==> src/rtl/fetch_stage.sv <==
// fetch_stage: PC owner, boot-vector load, two-word immediate fetch, stall and redirect into IF/ID
module fetch_stage #(
  parameter int PC_WIDTH = 32,
  parameter int INST_WIDTH = 32,
  parameter logic [PC_WIDTH-1:0] BOOT_ADDR = '0,
  parameter int IMM_FLAG_BIT = 26
) (
  input  logic                  clk,
  input  logic                  rst,
  output logic [PC_WIDTH-1:0]   pc_address,
  input  logic [INST_WIDTH-1:0] instruction,
  input  logic                  stall,
  input  logic                  redirect_en,
  input  logic [PC_WIDTH-1:0]   redirect_pc,
  output logic [INST_WIDTH-1:0] ifid_instruction,
  output logic [INST_WIDTH-1:0] ifid_immediate,
  output logic [PC_WIDTH-1:0]   ifid_pc,
  output logic                  ifid_valid,
  output logic                  boot_done
);
  typedef enum logic [1:0] {BOOT, FETCH, IMM} state_t;
  state_t state, state_nx;
  logic [PC_WIDTH-1:0] pc, pc_nx, hold_pc, hold_pc_nx, ifid_pc_nx;
  logic [INST_WIDTH-1:0] hold_reg, hold_reg_nx, ifid_instruction_nx, ifid_immediate_nx;
  logic ifid_valid_nx, boot_done_nx, flag;
  assign pc_address = state == BOOT ? BOOT_ADDR : pc;
  assign flag = instruction[IMM_FLAG_BIT];
  always_comb begin
    state_nx = state;
    pc_nx = pc;
    hold_reg_nx = hold_reg;
    hold_pc_nx = hold_pc;
    ifid_instruction_nx = ifid_instruction;
    ifid_immediate_nx = ifid_immediate;
    ifid_pc_nx = ifid_pc;
    ifid_valid_nx = ifid_valid;
    boot_done_nx = boot_done;
    if (state == BOOT) begin
      pc_nx = PC_WIDTH'(instruction);
      boot_done_nx = 1'b1;
      ifid_valid_nx = 1'b0;
      state_nx = FETCH;
    end else if (redirect_en) begin
      // redirect wins over stall; a half-fetched two-word instruction is dropped
      pc_nx = redirect_pc;
      hold_reg_nx = '0;
      ifid_valid_nx = 1'b0;
      state_nx = FETCH;
    end else if (!stall) begin
      pc_nx = pc + 1'b1;
      if (state == IMM) begin
        ifid_instruction_nx = hold_reg;
        ifid_immediate_nx = instruction;
        ifid_pc_nx = hold_pc;
        ifid_valid_nx = 1'b1;
        state_nx = FETCH;
      end else if (flag) begin
        hold_reg_nx = instruction;
        hold_pc_nx = pc;
        ifid_valid_nx = 1'b0;
        state_nx = IMM;
      end else begin
        ifid_instruction_nx = instruction;
        ifid_immediate_nx = '0;
        ifid_pc_nx = pc;
        ifid_valid_nx = 1'b1;
      end
    end
  end
  always_ff @(posedge clk) begin
    if (rst) begin
      state <= BOOT;
      pc <= '0;
      hold_reg <= '0;
      hold_pc <= '0;
      ifid_instruction <= '0;
      ifid_immediate <= '0;
      ifid_pc <= '0;
      ifid_valid <= 1'b0;
      boot_done <= 1'b0;
    end else begin
      state <= state_nx;
      pc <= pc_nx;
      hold_reg <= hold_reg_nx;
      hold_pc <= hold_pc_nx;
      ifid_instruction <= ifid_instruction_nx;
      ifid_immediate <= ifid_immediate_nx;
      ifid_pc <= ifid_pc_nx;
      ifid_valid <= ifid_valid_nx;
      boot_done <= boot_done_nx;
    end
  end
endmodule

==> config.mk <==
export PLATFORM = ihp-sg13g2
export DESIGN_NAME = fetch_stage
export DESIGN_NICKNAME = d
export VERILOG_FILES = /design/src/rtl/fetch_stage.sv
export SDC_FILE = /design/constraint.sdc
export NUM_CORES = 1
export LEC_CHECK = 0
export BUFFER_PORTS_ARGS = -buffer_cell sg13g2_buf_2
export CAP_MARGIN = 20
export CORE_UTILIZATION = 45
export DETAILED_ROUTE_END_ITERATION = 12
export PLACE_DENSITY = 0.67
export SYNTH_ARGS = -nofsm -noshare
export SYNTH_HDL_FRONTEND = slang
export SYNTH_SLANG_ARGS = --single-unit
==> constraint.sdc <==
create_clock -name clk -period 4.5 [get_ports clk]
set_clock_uncertainty 0.1 [all_clocks]
set_input_delay 0.9 -clock clk [delete_from_list [all_inputs] [get_ports clk]]
set_output_delay 0.9 -clock clk [all_outputs]
set_load 0.1 [all_outputs]
==> flow_metrics.tcl, run 1 <==
set metrics [dict create \
    status "finished with violations" \
    violations "fanout limit" \
    synth_seq_cells 196 \
    critPathBufInv 4 \
    avgSynthCellArea_um2 15.9 \
    synth_area_leader_cell "dfrbpq_1" \
    viasPerCell 5.80 \
    grt_max_degree 17 \
    holdPathStages 2 \
    diodes 0 \
    cts_root_buf "buf_8" \
    dpl.hpwl_um 37700 \
    holdWs_ns 0.194 \
    well_tap_count 0 \
    die_w_um 240 \
    power_density_mw_per_mm2 195 \
    worst_pin_slew_ns 0.457 \
    drive_above_1_share_pct 15.4 \
    fin_crit_ns 2.85 \
    route.detailed.drc 0 \
    power_leakage_nw 1210 \
    routed_wl_um 47600 \
    worstRegToRegCells 10 \
    hold_path_class "reg2reg" \
    grt_overflow 0 \
    post-place-ws_ns 1.83 \
    grt_first_pass_wirelength_um 71200 \
    slowest_stage "dfrbpq_1" \
    synthCells 1191 \
    die_y_um 240 \
    maxCapViolCount 0 \
    worst-setup-path-type "reg2out" \
    rsz0062_at_grt "no" \
    ir_drop_v 0.00251 \
    crit_path_max_fanout 8 \
    cts_buffer_depth 3 \
    synth_area_mm2 0.0190 \
    postCtsSetupRepairBufs 0 \
    finalMaxSlewViolations 0 \
    finalSetupViolations 0 \
    cts.sinks 196 \
    final.setup.worst_slack_ns 1.65 \
    critPathTopFamily "buffers and inverters" \
    fin_crit_sh_pct 63.2 \
    crit_path_start "state[1]" \
    first_iter_violations 541 \
    crit_required_ns 3.50 \
    io_buffers 197 \
    cts_resized 0 \
    cts_tree "done" \
    dr.pass1.iters 4 \
    path_cells "or2_1 -> buf_1 -> buf_1 -> buf_1 -> and2_1 -> buf_2" \
    area_growth_pct 23.8 \
    rrSetupSlack_ns 2.22 \
    cp-start-kind "flip-flop" \
    clock.fmax_mhz 351 \
    grt_antenna_before_repair 0 \
    worstHoldStart "boot_done" \
    wire_per_inst_um 29.0 \
    grt_pass1_vias 9895 \
    fin_nets 1709 \
    numCtsBuffers 49 \
    tns_ns 0 \
    ant_nets 0 \
    min_to "boot_done" \
    drv_fanout 1 \
    rows 53 \
    synth_cell_types 35 \
    fp.coreArea_mm2 0.0411 \
    yosysWarnings 1 \
    slew_headroom_pct 81.8 \
    clkTransAtPathRegs_ns 0.03 \
    arrival_ns 1.85 \
    fillCellCount 2314 \
    synth_common_cells "dfrbpq_1 (196), nor2_1 (196), nand2_1 (125)" \
    ctsHoldBuffers 0 \
    worst_r2r_endpoint "ifid_immediate[19]" \
    hold_viol_final 0 \
    clkLatencyLatePin_ns 0.39 \
    cp_common_cell "buf_1" \
    end_kind "output pin" \
    track_usage_pct 10.8 \
    synth_area_leaders "dfrbpq_1 (51%), nor2_1 (7.5%), mux2_1 (6.3%), a21oi_1 (5.1%), nand2_1 (4.8%)" \
    io_pins 198 \
    critical_path.max_stage_delay_ns 0.25 \
    die-area_mm2 0.0578 \
    htreeDepth 5 \
    ys_seq_area_share_pct 50.6 \
    gp_congestion 0.547 \
    initial_utilization_pct 46.3 \
    num_vias 9531 \
    synth_top_area_share_pct 50.6 \
    regToRegStartpoint "state[1]" \
    synthFlopType "dfrbpq_1" \
]
==> power by group <==
part	internal [W]	total (W)	switching, W
Combinational	0.000132	0.000498	0.000365
Sequential	0.00244	0.00248	0.0000399
Clock	0.00106	0.00161	0.000553
==> per-stage QoR <==
stage	utilization, %	instance area (um^2)	total power, W	cells
global route	57.3	23500	0.00472	1643
finish	57.3	23500	0.00459	1643
global placement	53.6	22000	0.00299	1590
detailed placement	53.6	22000	0.00299	1590
CTS	57.3	23500	0.00459	1643
floorplan	-	20400	0.00286	1386
==> placed cells by master, fill, tap and decap left out, types with 2 or more instances in the layout <==
cell type,n
or4_1,2
nand3b_1,5
nor2_1,196
a22oi_1,36
xnor2_1,7
o21ai_1,42
dfrbpq_1,196
or3_1,3
nor4_2,2
a21o_1,7
nor2b_1,2
tiehi,196
nand4_1,13
nor3_1,87
and2_1,34
or2_1,5
mux2_2,2
a221oi_1,16
buf_1,136
nor4_1,13
mux2_1,66
and3_1,4
inv_1,27
buf_8,33
buf_2,197
nand2_1,125
nand2b_1,8
buf_16,16
a21oi_1,107
nand3_1,50
and4_1,7
==> worst register-to-register path, stage delays in order, from the launching register on <==
cell and delay [ns]:
dfrbpq_1 0.23, nor2_1 0.31, buf_1 0.24, nor2_1 0.16, nand2_1 0.17, buf_1 0.20, buf_1 0.19, buf_1 0.19
buf_1 0.20, nand2_1 0.09, a21oi_1 0.08
==> worst max-delay path by stage <==
stage / to / slack [ns] / cells past startpoint
CTS: pc_address[4] / 1.62 / 6
detailed placement: ifid_pc[1] / 1.83 / 9
finish: pc_address[4] / 1.65 / 6
global route: pc_address[4] / 1.53 / 6
floorplan: pc_address[11] / 2.08 / 6
global placement: ifid_pc[2] / 1.92 / 9
==> logic make-up (layout without fill, tap and decap cells) <==
group                  Yosys count  in the layout  synth area share [%]
AND/OR/NAND/NOR                559            559                  24.6
AO/OA/AOI/OAI                  208            208                  10.9
flip-flops                     196            196                  50.6
buffers and inverters          152            409                  6.94
multiplexers                    68             68                  6.51
XOR/XNOR                         7              7                 0.535
other                            1            196                0.0382
==> routing by layer <==
layer,GRT usage [%],wire length [um],up-vias
Metal5,0,4,-
Metal4,0.287,1750,2
Metal3,18.1,22400,267
Metal2,25.6,23400,4333
Metal1,-,-,4929
==> layout make-up <==
class                      count  area (um^2)  area share, %
tie                          196         1420           6.05
clock buffer                  49         1500           6.40
inverter                      23          125          0.532
timing repair buffer         333         2770           11.8
sequential                   196         9600           40.8
clock inverter                 4         21.8         0.0926
multi-input combinational    842         8070           34.3
Note: power is estimated with default switching activity, not from simulation.
==> run 2: changes to the inputs <==
- clock period: 4.5 -> 3 ns (I/O delays scaled with it)
==> flow_metrics.tcl, run 2 (same netlist as run 1, synthesis figures left out) <==
set metrics [dict create \
    grt_antenna_before_repair 0 \
    ctsHoldBuffers 0 \
    wl_metal4_um 1620 \
    clock.fmax_mhz 449 \
    io_pins 198 \
    cp_common_cell "buf_1" \
    wire_per_inst_um 29.6 \
    die-area_mm2 0.0578 \
    grt_max_degree 17 \
    initial_utilization_pct 46.3 \
    cts_root_buf "buf_8" \
    fin_cells 1645 \
    drive_above_1_share_pct 15.6 \
    clkTransAtPathRegs_ns 0.03 \
    path_cells "or2_1 -> buf_1 -> buf_1 -> and2_1 -> buf_2" \
    postCtsSetupRepairBufs 0 \
    regToRegStartpoint "state[0]" \
    grt_overflow 0 \
    ir_drop_v 0.0125 \
    worstRegToRegCells 9 \
    fillCellCount 2345 \
    num_vias 9734 \
    grt_pass1_vias 10000 \
    arrival_ns 1.53 \
    viasPerCell 5.92 \
    final_common_cell "buf_2" \
    dpl.hpwl_um 38400 \
    cts.sinks 196 \
    rsz0062_at_grt "no" \
    hold_path_class "reg2reg" \
    power_leakage_nw 1200 \
    rows 53 \
    crit_required_ns 2.30 \
    worst_pin_slew_ns 0.523 \
    numCtsBuffers 49 \
    rrSetupSlack_ns 1.11 \
    ant_nets 0 \
    slew_headroom_pct 79.1 \
    fin_nets 1711 \
    finalSetupViolations 0 \
    wl_metal3_um 22400 \
    route.detailed.drc 0 \
    finalMaxSlewViolations 0 \
    crit_path_start "state[1]" \
    dr.pass1.iters 5 \
    fin_util_pct 57.3 \
    die_w_um 240 \
    fp.coreArea_mm2 0.0411 \
    cp.depth 5 \
    fin_crit_ns 2.23 \
    fin_crit_sh_pct 74.3 \
    critPathTopFamily "buffers and inverters" \
    gp_congestion 0.552 \
    first_iter_violations 571 \
    area_growth_pct 23.9 \
    dp.cells 1592 \
    critical_path.max_stage_delay_ns 0.24 \
    drt-metal2-wl_um 24700 \
    power_w 0.00686 \
    worst_r2r_endpoint "ifid_pc[0]" \
    die_y_um 240 \
    grt_first_pass_wirelength_um 73200 \
    crit_path_max_fanout 8 \
    cts_tree "done" \
    track_usage_pct 11.1 \
    htreeDepth 5 \
    cts_buffer_depth 3 \
    violations "fanout limit" \
    tns_ns 0 \
    diodes 0 \
    slowest_stage "dfrbpq_1" \
    cp-start-kind "flip-flop" \
    maxCapViolCount 0 \
    holdWs_ns 0.195 \
    endpoint "pc_address[7]" \
    hold_viol_final 0 \
    power_density_mw_per_mm2 292 \
    io_buffers 197 \
    critPathBufInv 3 \
    status "finished with violations" \
    worst-setup-path-type "reg2out" \
    cts_resized 0 \
    layout_common_cells "buf_2 (200), nor2_1 (196), dfrbpq_1 (196), tiehi (196), buf_1 (135)" \
    end_kind "output pin" \
    well_tap_count 0 \
    drv_fanout 1 \
    routed_wl_um 48700 \
    clkLatencyLatePin_ns 0.37 \
]
## run 2: cell count changes in the layout (fill, tap and decap cells not counted), sizes merged
cell  before  now
buf      382  384
## run 2: report_power, final
group          switching, W  internal, W
clock network      0.000806      0.00159
logic              0.000551     0.000199
registers         0.0000631      0.00366
## run 2: worst min-delay path, cell delays in order (launching register included)
cell      delay, ns
dfrbpq_1       0.17
nand2_1        0.03
a21oi_1        0.05
## run 2: worst min-delay path by stage
stage / cells past startpoint / start / end / slack (ns)
after detailed placement: 2 / ifid_immediate[12] / ifid_immediate[12] / 0.19
after floorplan: 2 / hold_pc[2] / hold_pc[2] / 0.18
final: 2 / hold_pc[16] / hold_pc[16] / 0.19
after global routing: 2 / ifid_immediate[9] / ifid_immediate[9] / 0.21
after global placement: 2 / ifid_immediate[6] / ifid_immediate[6] / 0.18
after CTS: 2 / ifid_immediate[17] / ifid_immediate[17] / 0.20
## run 2: area by class of cell
type | instances | area (um^2) | area share, %
inverter | 23 | 125 | 0.532
sequential | 196 | 9600 | 40.8
multi-input combinational | 842 | 8070 | 34.3
tie | 196 | 1420 | 6.04
clock buffer | 49 | 1500 | 6.39
timing repair buffer | 335 | 2790 | 11.9
clock inverter | 4 | 21.8 | 0.0925
## run 2: metal layers
metal,GRT usage (%),up-vias,share of wire [%]
Metal5,0,-,0
Metal1,-,4933,-
Metal4,0.0906,0,3.3
Metal2,27.3,4532,51
Metal3,17.9,269,46
## run 2: metrics by stage
step / cell area, um^2 / worst slack [ns]
5_1_grt: 23500 / 0.645
3_3_place_gp: 22000 / 0.787
6_report: 23500 / 0.772
4_1_cts: 23500 / 0.750
3_5_place_dp: 22000 / 0.718
2_1_floorplan: 20400 / 0.881
==> run 3: changes to the inputs <==
- clock period: 3 -> 2.3 ns (I/O delays scaled with it)
==> flow_metrics.tcl, run 3 (same netlist as run 1, synthesis figures left out) <==
set metrics [dict create \
    cp-start-kind "flip-flop" \
    well_tap_count 0 \
    grt_antenna_before_repair 0 \
    power_density_mw_per_mm2 378 \
    clock.fmax_mhz 476 \
    path_cells "or2_1 -> buf_1 -> buf_1 -> and2_1 -> buf_2" \
    track_usage_pct 11.0 \
    drive_above_1_share_pct 16.4 \
    ant_nets 0 \
    regToRegStartpoint "pc[0]" \
    rows 53 \
    hold_viol_final 0 \
    io_buffers 197 \
    routed_wl_um 48100 \
    drv_fanout 1 \
    fin_cells 1660 \
    fin_util_pct 57.8 \
    status "finished with violations" \
    worstHoldStart "boot_done" \
    die-area_mm2 0.0578 \
    dpl_cell_area_mm2 0.0222 \
    violations "fanout limit" \
    grt_pass1_vias 10200 \
    route.detailed.drc 0 \
    critPathBufInv 3 \
    power_switching_w 0.00186 \
    cts_tree "done" \
    holdWs_ns 0.191 \
    multi_input_area_mm2 0.00807 \
    power_leakage_nw 1200 \
    final_area_mm2 0.0237 \
    postCtsSetupRepairBufs 0 \
    cts.sinks 196 \
    slowest_stage "dfrbpq_1" \
    worst_pin_slew_ns 0.374 \
    ctsHoldBuffers 0 \
    num_vias 9714 \
    switching_share_pct 20.7 \
    initial_utilization_pct 46.3 \
    numCtsBuffers 49 \
    fin_nets 1726 \
    worst-setup-path-type "reg2out" \
    cp_common_cell "buf_1" \
    worstRegToRegCells 5 \
    fp.coreArea_mm2 0.0411 \
    maxCapViolCount 0 \
    io_pins 198 \
    layout_common_cells "buf_2 (212), nor2_1 (196), dfrbpq_1 (196), tiehi (196), buf_1 (134)" \
    seq_power_share_pct 54.1 \
    wire_per_inst_um 29.0 \
    grt_first_pass_wirelength_um 72800 \
    dp.cells 1607 \
    cts_buffer_depth 3 \
    fillCellCount 2299 \
    cts_resized 0 \
    grt_use_metal2_pct 26.1 \
    grt_max_degree 17 \
    clkTransAtPathRegs_ns 0.03 \
    tns_ns 0 \
    ir_drop_v 0.00587 \
    die_w_um 240 \
    htreeDepth 5 \
    clkLatencyLatePin_ns 0.38 \
    comb_power_share_pct 11.0 \
    hold_path_class "reg2reg" \
    end_kind "output pin" \
    gp_congestion 0.547 \
    grtUsagemetal3_pct 18.2 \
    final_common_cell "buf_2" \
    seq_area_mm2 0.00960 \
    cp.depth 5 \
    busiest_layer "Metal2" \
    arrival_ns 1.54 \
    crit_required_ns 1.74 \
    rsz0062_at_grt "no" \
    finalMaxSlewViolations 0 \
    holdPathStages 2 \
    dpl.hpwl_um 38100 \
    die_y_um 240 \
    diodes 0 \
    first_iter_violations 462 \
    critPathTopFamily "buffers and inverters" \
    crit_path_start "state[1]" \
    finalSetupViolations 0 \
    slew_headroom_pct 85.1 \
    crit_path_max_fanout 8 \
    use_metal4_pct 0.264 \
    fin_crit_ns 2.10 \
    grt_overflow 0 \
    dr.pass1.iters 5 \
    intPower_w 0.00711 \
    fin_crit_sh_pct 91.3 \
    critical_path.max_stage_delay_ns 0.24 \
    viasPerCell 5.85 \
    clockPowerShare_pct 34.9 \
    cts_root_buf "buf_8" \
    area_growth_pct 24.9 \
]
==> run 3: power by group through the flow <==
stage          Combinational (W)  Clock [W]  Sequential, W
6_report                0.000990    0.00313        0.00485
5_1_grt                  0.00107    0.00330        0.00486
4_1_cts                 0.000985    0.00315        0.00485
3_5_place_dp            0.000982          0        0.00489
3_3_place_gp            0.000976          0        0.00489
2_1_floorplan           0.000555          0        0.00504
==> run 3: worst min-delay path: stages (launching register included) <==
cell and delay, ns:
dfrbpq_1 0.17, inv_1 0.03, a21oi_1 0.05
==> run 3: layout make-up <==
class                      instances  area share (%)
clock inverter                     4          0.0918
sequential                       196            40.5
clock buffer                      49            6.34
timing repair buffer             350            12.6
inverter                          23           0.528
multi-input combinational        842            34.0
tie                              196            6.00
==> run 3: path summary, 6_finish.rpt <==
check,endpoint,slack (ns)
setup / recovery,pc_address[4],0.20
hold / removal,boot_done,0.19
setup reg to reg,pc[30],0.49
hold reg to reg,boot_done,0.19
==> run 3: metal layers <==
layer / wire length (um) / share of wire (%) / vias to the layer above
Metal1: - / - / 4969
Metal2: 23300 / 49 / 4415
Metal3: 22400 / 47 / 326
Metal4: 2160 / 4.5 / 4
Metal5: 172 / 0.36 / -
==> run 3: metrics by stage <==
step	total power (W)	setup WS, ns
2_1_floorplan	0.00559	0.321
3_3_place_gp	0.00586	0.481
3_5_place_dp	0.00587	0.443
4_1_cts	0.00899	0.176
5_1_grt	0.00922	0.0709
6_report	0.00897	0.201
